--- config.mk ---
export PLATFORM = ihp-sg13g2
export DESIGN_NAME = nibble_word_packer
export DESIGN_NICKNAME = d
export VERILOG_FILES = /design/src/rtl/nibble_word_packer.sv
export SDC_FILE = /design/constraint.sdc
export NUM_CORES = 1
export LEC_CHECK = 0
export ABC_AREA = 1
export BUFFER_PORTS_ARGS = -buffer_cell sg13g2_buf_2
export CAP_MARGIN = 20
export CORE_ASPECT_RATIO = 1.5
export CORE_MARGIN = 30
export CORE_UTILIZATION = 60
export CTS_CLUSTER_SIZE = 8
export DETAILED_ROUTE_END_ITERATION = 10
export PLACE_DENSITY = 0.85
export SYNTH_ARGS = -nofsm -noshare
export SYNTH_HDL_FRONTEND = slang
export SYNTH_SLANG_ARGS = --single-unit
--- constraint.sdc ---
create_clock -name clk -period 3.4 [get_ports clk]
set_clock_uncertainty 0.2 [all_clocks]
set_input_delay 0.17 -clock clk [delete_from_list [all_inputs] [get_ports clk]]
set_output_delay 0.17 -clock clk [all_outputs]
set_load 0.01 [all_outputs]
--- src/rtl/nibble_word_packer.sv ---
`default_nettype none
// ============================================================================
// Module      : nibble_word_packer
// Description : Packs a stream of P1-bit nibbles into P2-bit words, LSB lane
//               first, with valid/ready handshakes on both sides. A nibble
//               flagged with in_last closes its word early; the unfilled lanes
//               are zero with their keep bits clear. A single pending-word
//               register lets one further word complete while the output word
//               is stalled.
// Ports       : clk, rst            - clock, synchronous active-high reset
//               in_data/in_valid/
//               in_last/in_ready    - nibble input handshake
//               out_data/out_keep/
//               out_last/out_valid/
//               out_ready           - packed word output handshake
//               word_cnt            - output handshakes, modulo 256
// Revision    : 1.0 - initial release
// ============================================================================
module nibble_word_packer #(
    parameter int  P1 = 4,
    parameter int  P2 = P1 * 2,
    localparam int N  = P2 / P1
) (
    input  logic          clk,
    input  logic          rst,
    input  logic [P1-1:0] in_data,
    input  logic          in_valid,
    input  logic          in_last,
    output logic          in_ready,
    output logic [P2-1:0] out_data,
    output logic [N-1:0]  out_keep,
    output logic          out_last,
    output logic          out_valid,
    input  logic          out_ready,
    output logic [7:0]    word_cnt
);

    localparam int                 c_IDX_W    = (N > 1) ? $clog2(N) : 1;
    localparam logic [c_IDX_W-1:0] c_LAST_IDX = c_IDX_W'(N - 1);
    localparam logic [c_IDX_W-1:0] c_IDX_ONE  = c_IDX_W'(1);

    localparam logic [0:0] c_FILL  = 1'b0;
    localparam logic [0:0] c_STALL = 1'b1;

    logic [0:0]         r_state;
    logic               r_in_ready;
    logic [c_IDX_W-1:0] r_idx;
    logic [P2-1:0]      r_acc;
    logic [N-1:0]       r_acc_keep;
    logic [P2-1:0]      r_pend_data;
    logic [N-1:0]       r_pend_keep;
    logic               r_pend_last;
    logic [P2-1:0]      r_out_data;
    logic [N-1:0]       r_out_keep;
    logic               r_out_last;
    logic               r_out_valid;
    logic [7:0]         r_word_cnt;

    logic               w_accept;
    logic               w_drain;
    logic               w_complete;
    logic [P2-1:0]      w_word;
    logic [N-1:0]       w_word_keep;

    assign w_accept   = in_valid & r_in_ready;
    assign w_drain    = r_out_valid & out_ready;
    assign w_complete = w_accept & ((r_idx == c_LAST_IDX) | in_last);

    // Accumulator with the incoming nibble merged into the current lane.
    // Lanes above idx are still zero, which gives the zero padding for free.
    always_comb begin
        w_word      = r_acc;
        w_word_keep = r_acc_keep;
        for (int i = 0; i < N; i++) begin
            if (r_idx == c_IDX_W'(i)) begin
                w_word[i*P1 +: P1] = in_data;
                w_word_keep[i]     = 1'b1;
            end
        end
    end

    always_ff @(posedge clk) begin
        if (rst) begin
            r_state     <= c_FILL;
            r_in_ready  <= 1'b1;
            r_idx       <= '0;
            r_acc       <= '0;
            r_acc_keep  <= '0;
            r_pend_data <= '0;
            r_pend_keep <= '0;
            r_pend_last <= 1'b0;
            r_out_data  <= '0;
            r_out_keep  <= '0;
            r_out_last  <= 1'b0;
            r_out_valid <= 1'b0;
            r_word_cnt  <= 8'd0;
        end else begin
            if (w_drain) begin
                r_word_cnt <= r_word_cnt + 8'd1;
            end

            if (w_accept) begin
                if (w_complete) begin
                    r_idx      <= '0;
                    r_acc      <= '0;
                    r_acc_keep <= '0;
                end else begin
                    r_idx      <= r_idx + c_IDX_ONE;
                    r_acc      <= w_word;
                    r_acc_keep <= w_word_keep;
                end
            end

            case (r_state)
                c_FILL: begin
                    // Accepts only happen in FILL, so completion is only seen here.
                    if (w_complete) begin
                        if (!r_out_valid || w_drain) begin
                            r_out_data  <= w_word;
                            r_out_keep  <= w_word_keep;
                            r_out_last  <= in_last;
                            r_out_valid <= 1'b1;
                        end else begin
                            r_pend_data <= w_word;
                            r_pend_keep <= w_word_keep;
                            r_pend_last <= in_last;
                            r_state     <= c_STALL;
                            r_in_ready  <= 1'b0;
                        end
                    end else if (w_drain) begin
                        // out_data deliberately keeps its last value.
                        r_out_valid <= 1'b0;
                    end
                end
                c_STALL: begin
                    if (w_drain) begin
                        r_out_data  <= r_pend_data;
                        r_out_keep  <= r_pend_keep;
                        r_out_last  <= r_pend_last;
                        r_out_valid <= 1'b1;
                        r_state     <= c_FILL;
                        r_in_ready  <= 1'b1;
                    end
                end
                default: begin
                    r_state    <= c_FILL;
                    r_in_ready <= 1'b1;
                end
            endcase
        end
    end

    assign in_ready  = r_in_ready;
    assign out_data  = r_out_data;
    assign out_keep  = r_out_keep;
    assign out_last  = r_out_last;
    assign out_valid = r_out_valid;
    assign word_cnt  = r_word_cnt;

endmodule
`default_nettype wire

==> run_results.csv, run 1 <==
group,metric,value,unit
route,route.detailed.drc,0,
yosys,yosysWarnings,1,
route,postRouteWirelength,6290,um
layout,fillCellCount,280,
layout,instances_no_fill,330,
yosys,synthCells,239,
setup_path,cp_max_fo,8,
die,io_pins,30,
global_routing,grt_max_degree,9,
global_routing,grt_pass1_wl,10100,um
sta,worst_pin_slew,0.282,ns
die,rows,25,
yosys,yosysSeqAreaShare,55.8,%
sta,tns,0,ns
yosys,syn-cell-area,3860,um2
global_routing,grt_pass1_vias,1721,
layout,antenna_cells,0,
yosys,synth-seq-cells,44,
clocking,htreeDepth,3,
layout,mostFrequentLayoutCells,"dfrbpq_1, tiehi, nor2_1",
die,dieArea,19900,um2
sta,finalCritPeriodShare,48.5,%
sta,max_clock_freq,607,MHz
layout,syn2layout_area_growth,20.0,%
route,num_vias,1687,
route,metal3_length,2540,um
global_routing,overflow,0,
clocking,cts-root-buf,"buf_4",
power_and_ir_drop,power_density,221,nW/um2
power_and_ir_drop,p_leak,119,nW
die,die_x,126,um
clocking,numCtsBuffers,9,
yosys,synth_top_area_share,55.8,%
status,status,"completed",
setup_path,path_class,"in -> reg",
layout,fin_nets,337,
route,drtIter0Drc,67,
sta,finalHoldViolCount,0,
yosys,synth_cell_type_count,25,
route,metal4WireLength,150,um
sta,layout_min_cycle_time,1.65,ns
clocking,cts.clk_slew.worst_paths,0.04,ns
layout,multi_input_area,1460,um2
layout,drive_gt1_share,16.7,%
power_and_ir_drop,ir_drop,3420,uV
min_path,holdCritPathClass,"in -> reg",
layout,regArea,2160,um2
sta,slew_headroom,88.7,%
setup_path,end_kind,"flip-flop",
clocking,cts_tree,"done",
yosys,yosysTopAreaCell,"dfrbpq_1",
placed_design,hpwl,5110,um
route,via_per_inst,5.11,
layout,final_core_util,75.2,%
sta,grt_setup_unrepaired,"no",
placed_design,dp_cells,314,
sta,drv_slew,0,
run,cap_violations,0,
placed_design,port_buffers,29,
clocking,clockBufferDepth,2,
route,post_drt_wl_per_cell,19.0,um
sta,fanout_violations,0,
die,design.core.area,6170,um2
yosys,synth_area_leaders,"dfrbpq_1, nor2_1, nand2_1",
route,metal2_length,3590,um
die,tapCellCount,0,
clocking,clock_latency,0.22,ns
global_routing,antenna_found_initial,0,
clocking,cts_sinks,44,
sta,setup-violations-final,0,
die,die_y,158,um
clocking,postCtsSetupRepairBufs,0,
placed_design,gp_congestion,0.488,
route,first_pass_iters,4,
route,ant_nets,0,
global_routing,track_usage,4.60,%
yosys,synth_area_per_cell,16.2,um2
setup_path,critPathRequiredTime,3.30,ns
setup_path,arrival,1.55,ns
yosys,ys.flop_type,"dfrbpq_1",
setup_path,cp-start-kind,"primary input",
die,start_util,62.6,%
-- Yosys cell counts (3+ instances only) --
master and instances:
inv_1 20, nand2_2 5, o21ai_1 19, a21oi_1 19
nand2b_1 7, buf_1 8, nor2b_1 5, a22oi_1 11
nand3_1 6, nor2_1 40, dfrbpq_1 44, nor2_2 4
nor3_1 6, nand2b_2 3, nand2_1 27, mux2_1 6
-- final timing paths --
check | from | depth (start not counted) | slack, ns | end
setup / recovery | in_valid | 9 | 1.75 | r_pend_data[6]
hold / removal | in_last | 4 | 0.03 | r_acc[0]
setup reg to reg | r_idx | 7 | 1.88 | r_pend_data[6]
hold reg to reg | r_acc_keep[1] | 2 | 0.10 | r_acc_keep[1]
-- where the power goes --
part	internal, mW	switching [mW]	total [mW]
sequential	0.722	0.00691	0.729
clock	0.101	0.111	0.211
combinational	0.0337	0.0505	0.0842
-- worst max-delay path: stages --
cell and delay (ns):
dlygate4sd3_1 0.35, buf_2 0.08, nand2_2 0.09, a21oi_2 0.10, nand3_1 0.26, buf_1 0.19, buf_1 0.16, o21ai_1 0.11
a21oi_1 0.05
-- cells by family after synthesis --
group / Yosys count / synth area share [%]
multiplexers: 6 / 2.82
other: 1 / 0.188
AO/OA/AOI/OAI: 50 / 12.4
flip-flops: 44 / 55.8
AND/OR/NAND/NOR: 105 / 22.6
buffers and inverters: 33 / 6.20
-- per-layer routing --
| metal | track usage (%) | share of wire [%] | vias to the layer above |
|---|---|---|---|
| Metal5 | 0 | 0 | - |
| Metal4 | 0 | 2.4 | 0 |
| Metal3 | 6.75 | 40 | 30 |
| Metal2 | 12.4 | 57 | 707 |
| Metal1 | - | - | 950 |
-- sequential cells by signal, indices dropped and copies added, names as in the netlist --
signal / count
word_cnt: 8
in_ready: 1
r_pend_last: 1
out_valid: 1
r_state: 1
out_last: 1
r_idx: 1
r_acc_keep: 2
r_acc: 8
r_pend_keep: 2
r_pend_data: 8
out_data: 8
out_keep: 2
-- stage by stage --
step | hold WS (ns) | worst slack [ns] | area, um2 | total power, mW
floorplan | 0.0539 | 2.28 | 4180 | 0.793
global placement | 0.0778 | 1.95 | 4440 | 0.817
detailed placement | 0.0848 | 1.89 | 4440 | 0.820
CTS | 0.0133 | 1.77 | 4640 | 1.03
global route | 0.0211 | 1.66 | 4640 | 1.06
finish | 0.0303 | 1.75 | 4640 | 1.02
-- layout make-up --
| class | instances | area share [%] |
|---|---|---|
| flip-flops and latches | 44 | 46.5 |
| inverters | 22 | 2.90 |
| clock inverters | 4 | 0.469 |
| multi-input cells | 161 | 31.5 |
| tie cells | 44 | 6.89 |
| clock buffers | 9 | 2.82 |
| repair buffers | 46 | 8.92 |
-- repair_timing --
action,CTS,global route
hold buffers,3,0
resized for setup,0,0
endpoints found under the hold margin,5,0
endpoints found under the setup margin,0,0
Power figures use the tool's default switching activity.
==> inputs of run 2 (changes only) <==
--- a/config.mk
+++ b/config.mk
@@ -10,10 +10,10 @@
 export CAP_MARGIN = 20
 export CORE_ASPECT_RATIO = 1.5
 export CORE_MARGIN = 30
-export CORE_UTILIZATION = 60
+export CORE_UTILIZATION = 57
 export CTS_CLUSTER_SIZE = 8
 export DETAILED_ROUTE_END_ITERATION = 10
-export PLACE_DENSITY = 0.85
+export PLACE_DENSITY = 0.81
 export SYNTH_ARGS = -nofsm -noshare
 export SYNTH_HDL_FRONTEND = slang
 export SYNTH_SLANG_ARGS = --single-unit
==> constraint.sdc (replaced) <==
create_clock -name clk -period 1.6 [get_ports clk]
set_clock_uncertainty 0.2 [all_clocks]
set_input_delay 0.08 -clock clk [delete_from_list [all_inputs] [get_ports clk]]
set_output_delay 0.08 -clock clk [all_outputs]
set_load 0.01 [all_outputs]
==> run 2 against run 1 <==
Against the previous run: first-iteration DRC count down 19%; sequential share of layout area down 0.94 points; combinational power up 120%; sequential cell count unchanged; non-clock buffer count up 6; wire length down 2.1%; core utilization down 3.0 points; clock power up 110%; largest power group unchanged; highest routed layer unchanged; count of clock-buffer cells in the layout unchanged; critical path depth down 1; worst setup slack worse by 1.5 ns; worst hold slack worse by 0.011 ns.
==> run_results.csv, run 2 (same netlist as run 1, synthesis figures left out) <==
group,metric,value,unit
clocking,cts-root-buf,"buf_4",
clocking,cts_resized,0,
route,post_drt_wl_per_cell,18.3,um
status,status,"completed",
placed_design,hpwl,4980,um
setup_path,slowest_stage,"dlygate4sd3_1",
die,start_util,58.9,%
clocking,clock_latency,0.23,ns
power_and_ir_drop,ir_drop,5580,uV
power_and_ir_drop,power_density,460,nW/um2
global_routing,track_usage,4.48,%
clocking,htreeDepth,3,
sta,worst_pin_slew,0.308,ns
route,num_vias,1688,
sta,finalHoldViolCount,0,
setup_path,path_class,"in -> reg",
route,route.detailed.drc,0,
placed_design,port_buffers,29,
layout,syn2layout_area_growth,22.5,%
global_routing,antenna_found_initial,0,
clocking,cts.clk_slew.worst_paths,0.04,ns
global_routing,grt_max_degree,9,
route,via_per_inst,5.02,
setup_path,slowest_delay,0.34,ns
power_and_ir_drop,p_leak,133,nW
setup_path,critPathRequiredTime,1.51,ns
global_routing,overflow,0,
layout,antenna_cells,0,
sta,max_clock_freq,731,MHz
min_path,holdCritPathClass,"in -> reg",
sta,setup-violations-final,0,
layout,mostFrequentLayoutCells,"dfrbpq_1, tiehi, nor2_1",
route,ant_nets,0,
setup_path,critPathTopFamily,"buffers and inverters",
setup_path,cp_num_buf_inv,3,
placed_design,gp_congestion,0.495,
sta,finalCritPeriodShare,85.5,%
clocking,postCtsSetupRepairBufs,0,
layout,drive_gt1_share,16.7,%
route,drtIter0Drc,54,
layout,fin_nets,343,
sta,slew_headroom,87.7,%
setup_path,cp_max_fo,8,
clocking,cts_tree,"done",
die,rows,26,
global_routing,grt_pass1_vias,1719,
run,cap_violations,0,
die,dieArea,20500,um2
clocking,clockBufferDepth,2,
setup_path,end_kind,"flip-flop",
setup_path,crit_chain,"dlygate4sd3_1 > buf_2 > nand2_2 > a21oi_2 > nand3_1 > buf_4 > o21ai_1 > a21oi_1",
setup_path,r2r_slack,0.27,ns
clocking,cts_sinks,44,
sta,layout_min_cycle_time,1.37,ns
die,die_y,161,um
clocking,cts_hold_buf,8,
die,io_pins,30,
sta,holdWs,0.0193,ns
setup_path,cp-start-kind,"primary input",
die,design.core.area,6560,um2
global_routing,grt_pass1_wl,10200,um
sta,tns,0,ns
die,tapCellCount,0,
sta,fanout_violations,0,
route,first_pass_iters,4,
sta,grt_setup_unrepaired,"no",
setup_path,arrival,1.28,ns
clocking,numCtsBuffers,9,
route,postRouteWirelength,6150,um
die,die_x,127,um
sta,drv_slew,0,
run 2: cell type report:
class | instances | area [um2]
Timing Repair Buffer | 52 | 510
Multi-Input combinational cell | 161 | 1460
Sequential cell | 44 | 2160
Fill cell | 328 | 1820
Tie cell | 44 | 319
Inverter | 22 | 134
Clock buffer | 9 | 131
Clock inverter | 4 | 21.8
run 2: tightest hold or removal path, stage by stage:
cell	delay [ns]
buf_2	0.06
inv_1	0.04
o21ai_1	0.10
a22oi_1	0.10
nor2_1	0.04
run 2: final timing paths:
check	from	endpoint	cells after the start
setup / recovery	in_valid	r_pend_data[2]	8
hold / removal	in_data[0]	r_acc[0]	5
setup reg to reg	r_idx	r_pend_data[2]	6
hold reg to reg	r_acc_keep[1]	r_acc_keep[1]	2
run 2: per-layer routing:
layer,vias to the layer above,track usage [%],wire [um]
Metal1,964,-,-
Metal5,-,0,0
Metal2,685,13.2,3800
Metal3,39,5.53,2210
Metal4,0,0,144
run 2: per-stage QoR:
| step | util (%) | instance area [um2] | power, mW | setup WS (ns) | instances |
|---|---|---|---|---|---|
| 2_1_floorplan | - | 4180 | 1.69 | 0.475 | 282 |
| 3_3_place_gp | 67.9 | 4450 | 1.74 | 0.305 | 315 |
| 5_1_grt | 72.2 | 4730 | 2.26 | 0.159 | 336 |
| 6_report | 72.2 | 4730 | 2.18 | 0.233 | 336 |
| 4_1_cts | 72.2 | 4730 | 2.20 | 0.253 | 336 |
| 3_5_place_dp | 67.9 | 4450 | 1.74 | 0.294 | 315 |
run 2: power breakdown:
group	switching, mW	total (mW)	internal, mW
clock network	0.233	0.447	0.214
logic	0.107	0.184	0.0773
registers	0.0142	1.55	1.53
total	0.354	2.18	1.83
==> inputs of run 3 (changes only) <==
--- a/config.mk
+++ b/config.mk
@@ -10,10 +10,10 @@
 export CAP_MARGIN = 20
 export CORE_ASPECT_RATIO = 1.5
 export CORE_MARGIN = 30
-export CORE_UTILIZATION = 57
+export CORE_UTILIZATION = 60
 export CTS_CLUSTER_SIZE = 8
 export DETAILED_ROUTE_END_ITERATION = 10
-export PLACE_DENSITY = 0.81
+export PLACE_DENSITY = 0.85
 export SYNTH_ARGS = -nofsm -noshare
 export SYNTH_HDL_FRONTEND = slang
 export SYNTH_SLANG_ARGS = --single-unit
==> constraint.sdc (replaced) <==
create_clock -name clk -period 1.7 [get_ports clk]
set_clock_uncertainty 0.2 [all_clocks]
set_input_delay 0.085 -clock clk [delete_from_list [all_inputs] [get_ports clk]]
set_output_delay 0.085 -clock clk [all_outputs]
set_load 0.01 [all_outputs]
==> run 3 against run 2 <==
Against the previous run: largest power group unchanged; sequential cell count stayed put; highest routed layer unchanged; final cell count down 0.30%; critical path type unchanged; worst hold slack lost 0.0045 ns; worst setup slack worse by 0.045 ns; core utilization grew 4.2 points; sequential share of layout area up 0.21 points; largest cell class unchanged; non-clock buffer count is 1 lower; die area fell by 2.9%.
==> run_results.csv, run 3 (same netlist as run 1, synthesis figures left out) <==
group,metric,value,unit
status,status,"completed",
die,tapCellCount,0,
power_and_ir_drop,power_density,435,nW/um2
route,route.detailed.drc,0,
global_routing,grt_max_degree,9,
sta,max_clock_freq,661,MHz
setup_path,worst_r2r_endpoint,"r_state",
sta,fanout_violations,0,
setup_path,r2r_slack,0.22,ns
setup_path,timing.rr.start,"out_valid",
setup_path,cp-startpoint,"out_ready",
sta,worst_pin_slew,0.263,ns
global_routing,antenna_found_initial,0,
min_path,holdCritStartpoint,"in_data[3]",
global_routing,grt_pass1_vias,1713,
sta,layout_min_cycle_time,1.51,ns
die,start_util,62.6,%
route,via_per_inst,4.95,
route,num_vias,1658,
global_routing,overflow,0,
layout,fillCellCount,275,
placed_design,port_buffers,29,
die,dieArea,19900,um2
setup_path,path_class,"in -> reg",
setup_path,cp_max_fo,6,
die,rows,25,
clocking,numCtsBuffers,9,
power_and_ir_drop,p_leak,115,nW
placed_design,gp_congestion,0.491,
clocking,htreeDepth,3,
route,ant_nets,0,
layout,mostFrequentLayoutCells,"dfrbpq_1, tiehi, nor2_1",
clocking,cts.clk_slew.worst_paths,0.04,ns
layout,antenna_cells,0,
layout,fin_nets,342,
clocking,postCtsSetupRepairBufs,0,
min_path,hold_depth,4,
sta,tns,0,ns
die,die_x,126,um
setup_path,cp-start-kind,"primary input",
route,metal4WireLength,151,um
sta,drv_slew,0,
route,post_drt_wl_per_cell,18.3,um
sta,finalHoldViolCount,0,
global_routing,busiest_layer,"Metal2",
layout,drive_gt1_share,16.7,%
setup_path,end_kind,"flip-flop",
global_routing,track_usage,4.61,%
sta,grt_setup_unrepaired,"no",
die,die_y,158,um
clocking,clock_latency,0.23,ns
clocking,clockBufferDepth,2,
power_and_ir_drop,ir_drop,6220,uV
placed_design,hpwl,4870,um
clocking,cts_tree,"done",
route,first_pass_iters,4,
clocking,cts-root-buf,"buf_4",
min_path,holdCritPathClass,"in -> reg",
min_path,holdPathEnd,"r_pend_data[3]",
die,design.core.area,6170,um2
route,postRouteWirelength,6120,um
sta,finalCritPeriodShare,89.0,%
die,io_pins,30,
run,cap_violations,0,
layout,final_core_util,76.4,%
sta,slew_headroom,89.5,%
global_routing,gr-usage-metal3,7.05,%
setup_path,critPathRequiredTime,1.61,ns
global_routing,metal2_usage,12.0,%
layout,syn2layout_area_growth,21.9,%
sta,setup-violations-final,0,
setup_path,reg2reg_depth,6,
global_routing,grt_pass1_wl,10000,um
route,metal3_length,2510,um
global_routing,gr-usage-metal4,0,%
setup_path,arrival,1.42,ns
route,metal2_length,3460,um
route,drtIter0Drc,94,
sta,holdWs,0.0148,ns
clocking,cts_sinks,44,
==> run 3: cell types whose count changed in the layout (fill, tap and decap cells not counted) <==
cell           previous run  this run
buf_4                    10         9
buf_2                    29        30
dlygate4sd3_1             8         7
==> run 3: through the flow <==
| step | std cells | instance area, um2 | worst slack [ns] | power (mW) |
|---|---|---|---|---|
| 2_1_floorplan | 282 | 4180 | 0.575 | 1.59 |
| 3_3_place_gp | 315 | 4450 | 0.397 | 1.63 |
| 3_5_place_dp | 315 | 4450 | 0.385 | 1.64 |
| 4_1_cts | 335 | 4710 | 0.198 | 2.06 |
| 5_1_grt | 335 | 4710 | 0.116 | 2.13 |
| 6_report | 335 | 4710 | 0.187 | 2.05 |
==> run 3: how the worst max path moves through the flow <==
stage / end / depth (start not counted)
after floorplan: out_data[6] / 9
after global placement: out_data[5] / 8
after detailed placement: in_ready / 7
after CTS: r_state / 8
after global routing: r_state / 6
final: r_state / 8
==> run 3: repair_timing <==
action	in CTS	in global routing
resized for setup	0	0
hold buffers	7	0
hold endpoints to repair	24	0
==> run 3: cell type report <==
| class | count | area [um2] | share of cell area (%) |
|---|---|---|---|
| sequential | 44 | 2160 | 45.7 |
| multi-input combinational | 161 | 1460 | 31.0 |
| timing repair buffer | 51 | 488 | 10.4 |
| clock buffer | 9 | 131 | 2.77 |
| clock inverter | 4 | 21.8 | 0.462 |
| inverter | 22 | 134 | 2.85 |
| tie | 44 | 319 | 6.78 |
==> run 3: worst max-delay path, stage by stage <==
cell	delay, ns
dlygate4sd3_1	0.36
buf_2	0.09
nor2b_1	0.09
inv_1	0.13
nor2_1	0.17
inv_1	0.06
a21oi_1	0.06
dlygate4sd3_1	0.37
==> run 3: report_power, final <==
part	internal (mW)	total [mW]	switching, mW
registers	1.44	1.46	0.0135
clock network	0.201	0.420	0.219
logic	0.0716	0.171	0.0998
total	1.72	2.05	0.332
==> run 3: layer usage <==
| layer | share of wire, % | up-vias |
|---|---|---|
| Metal3 | 41 | 24 |
| Metal5 | 0 | - |
| Metal1 | - | 963 |
| Metal4 | 2.5 | 0 |
| Metal2 | 56 | 671 |
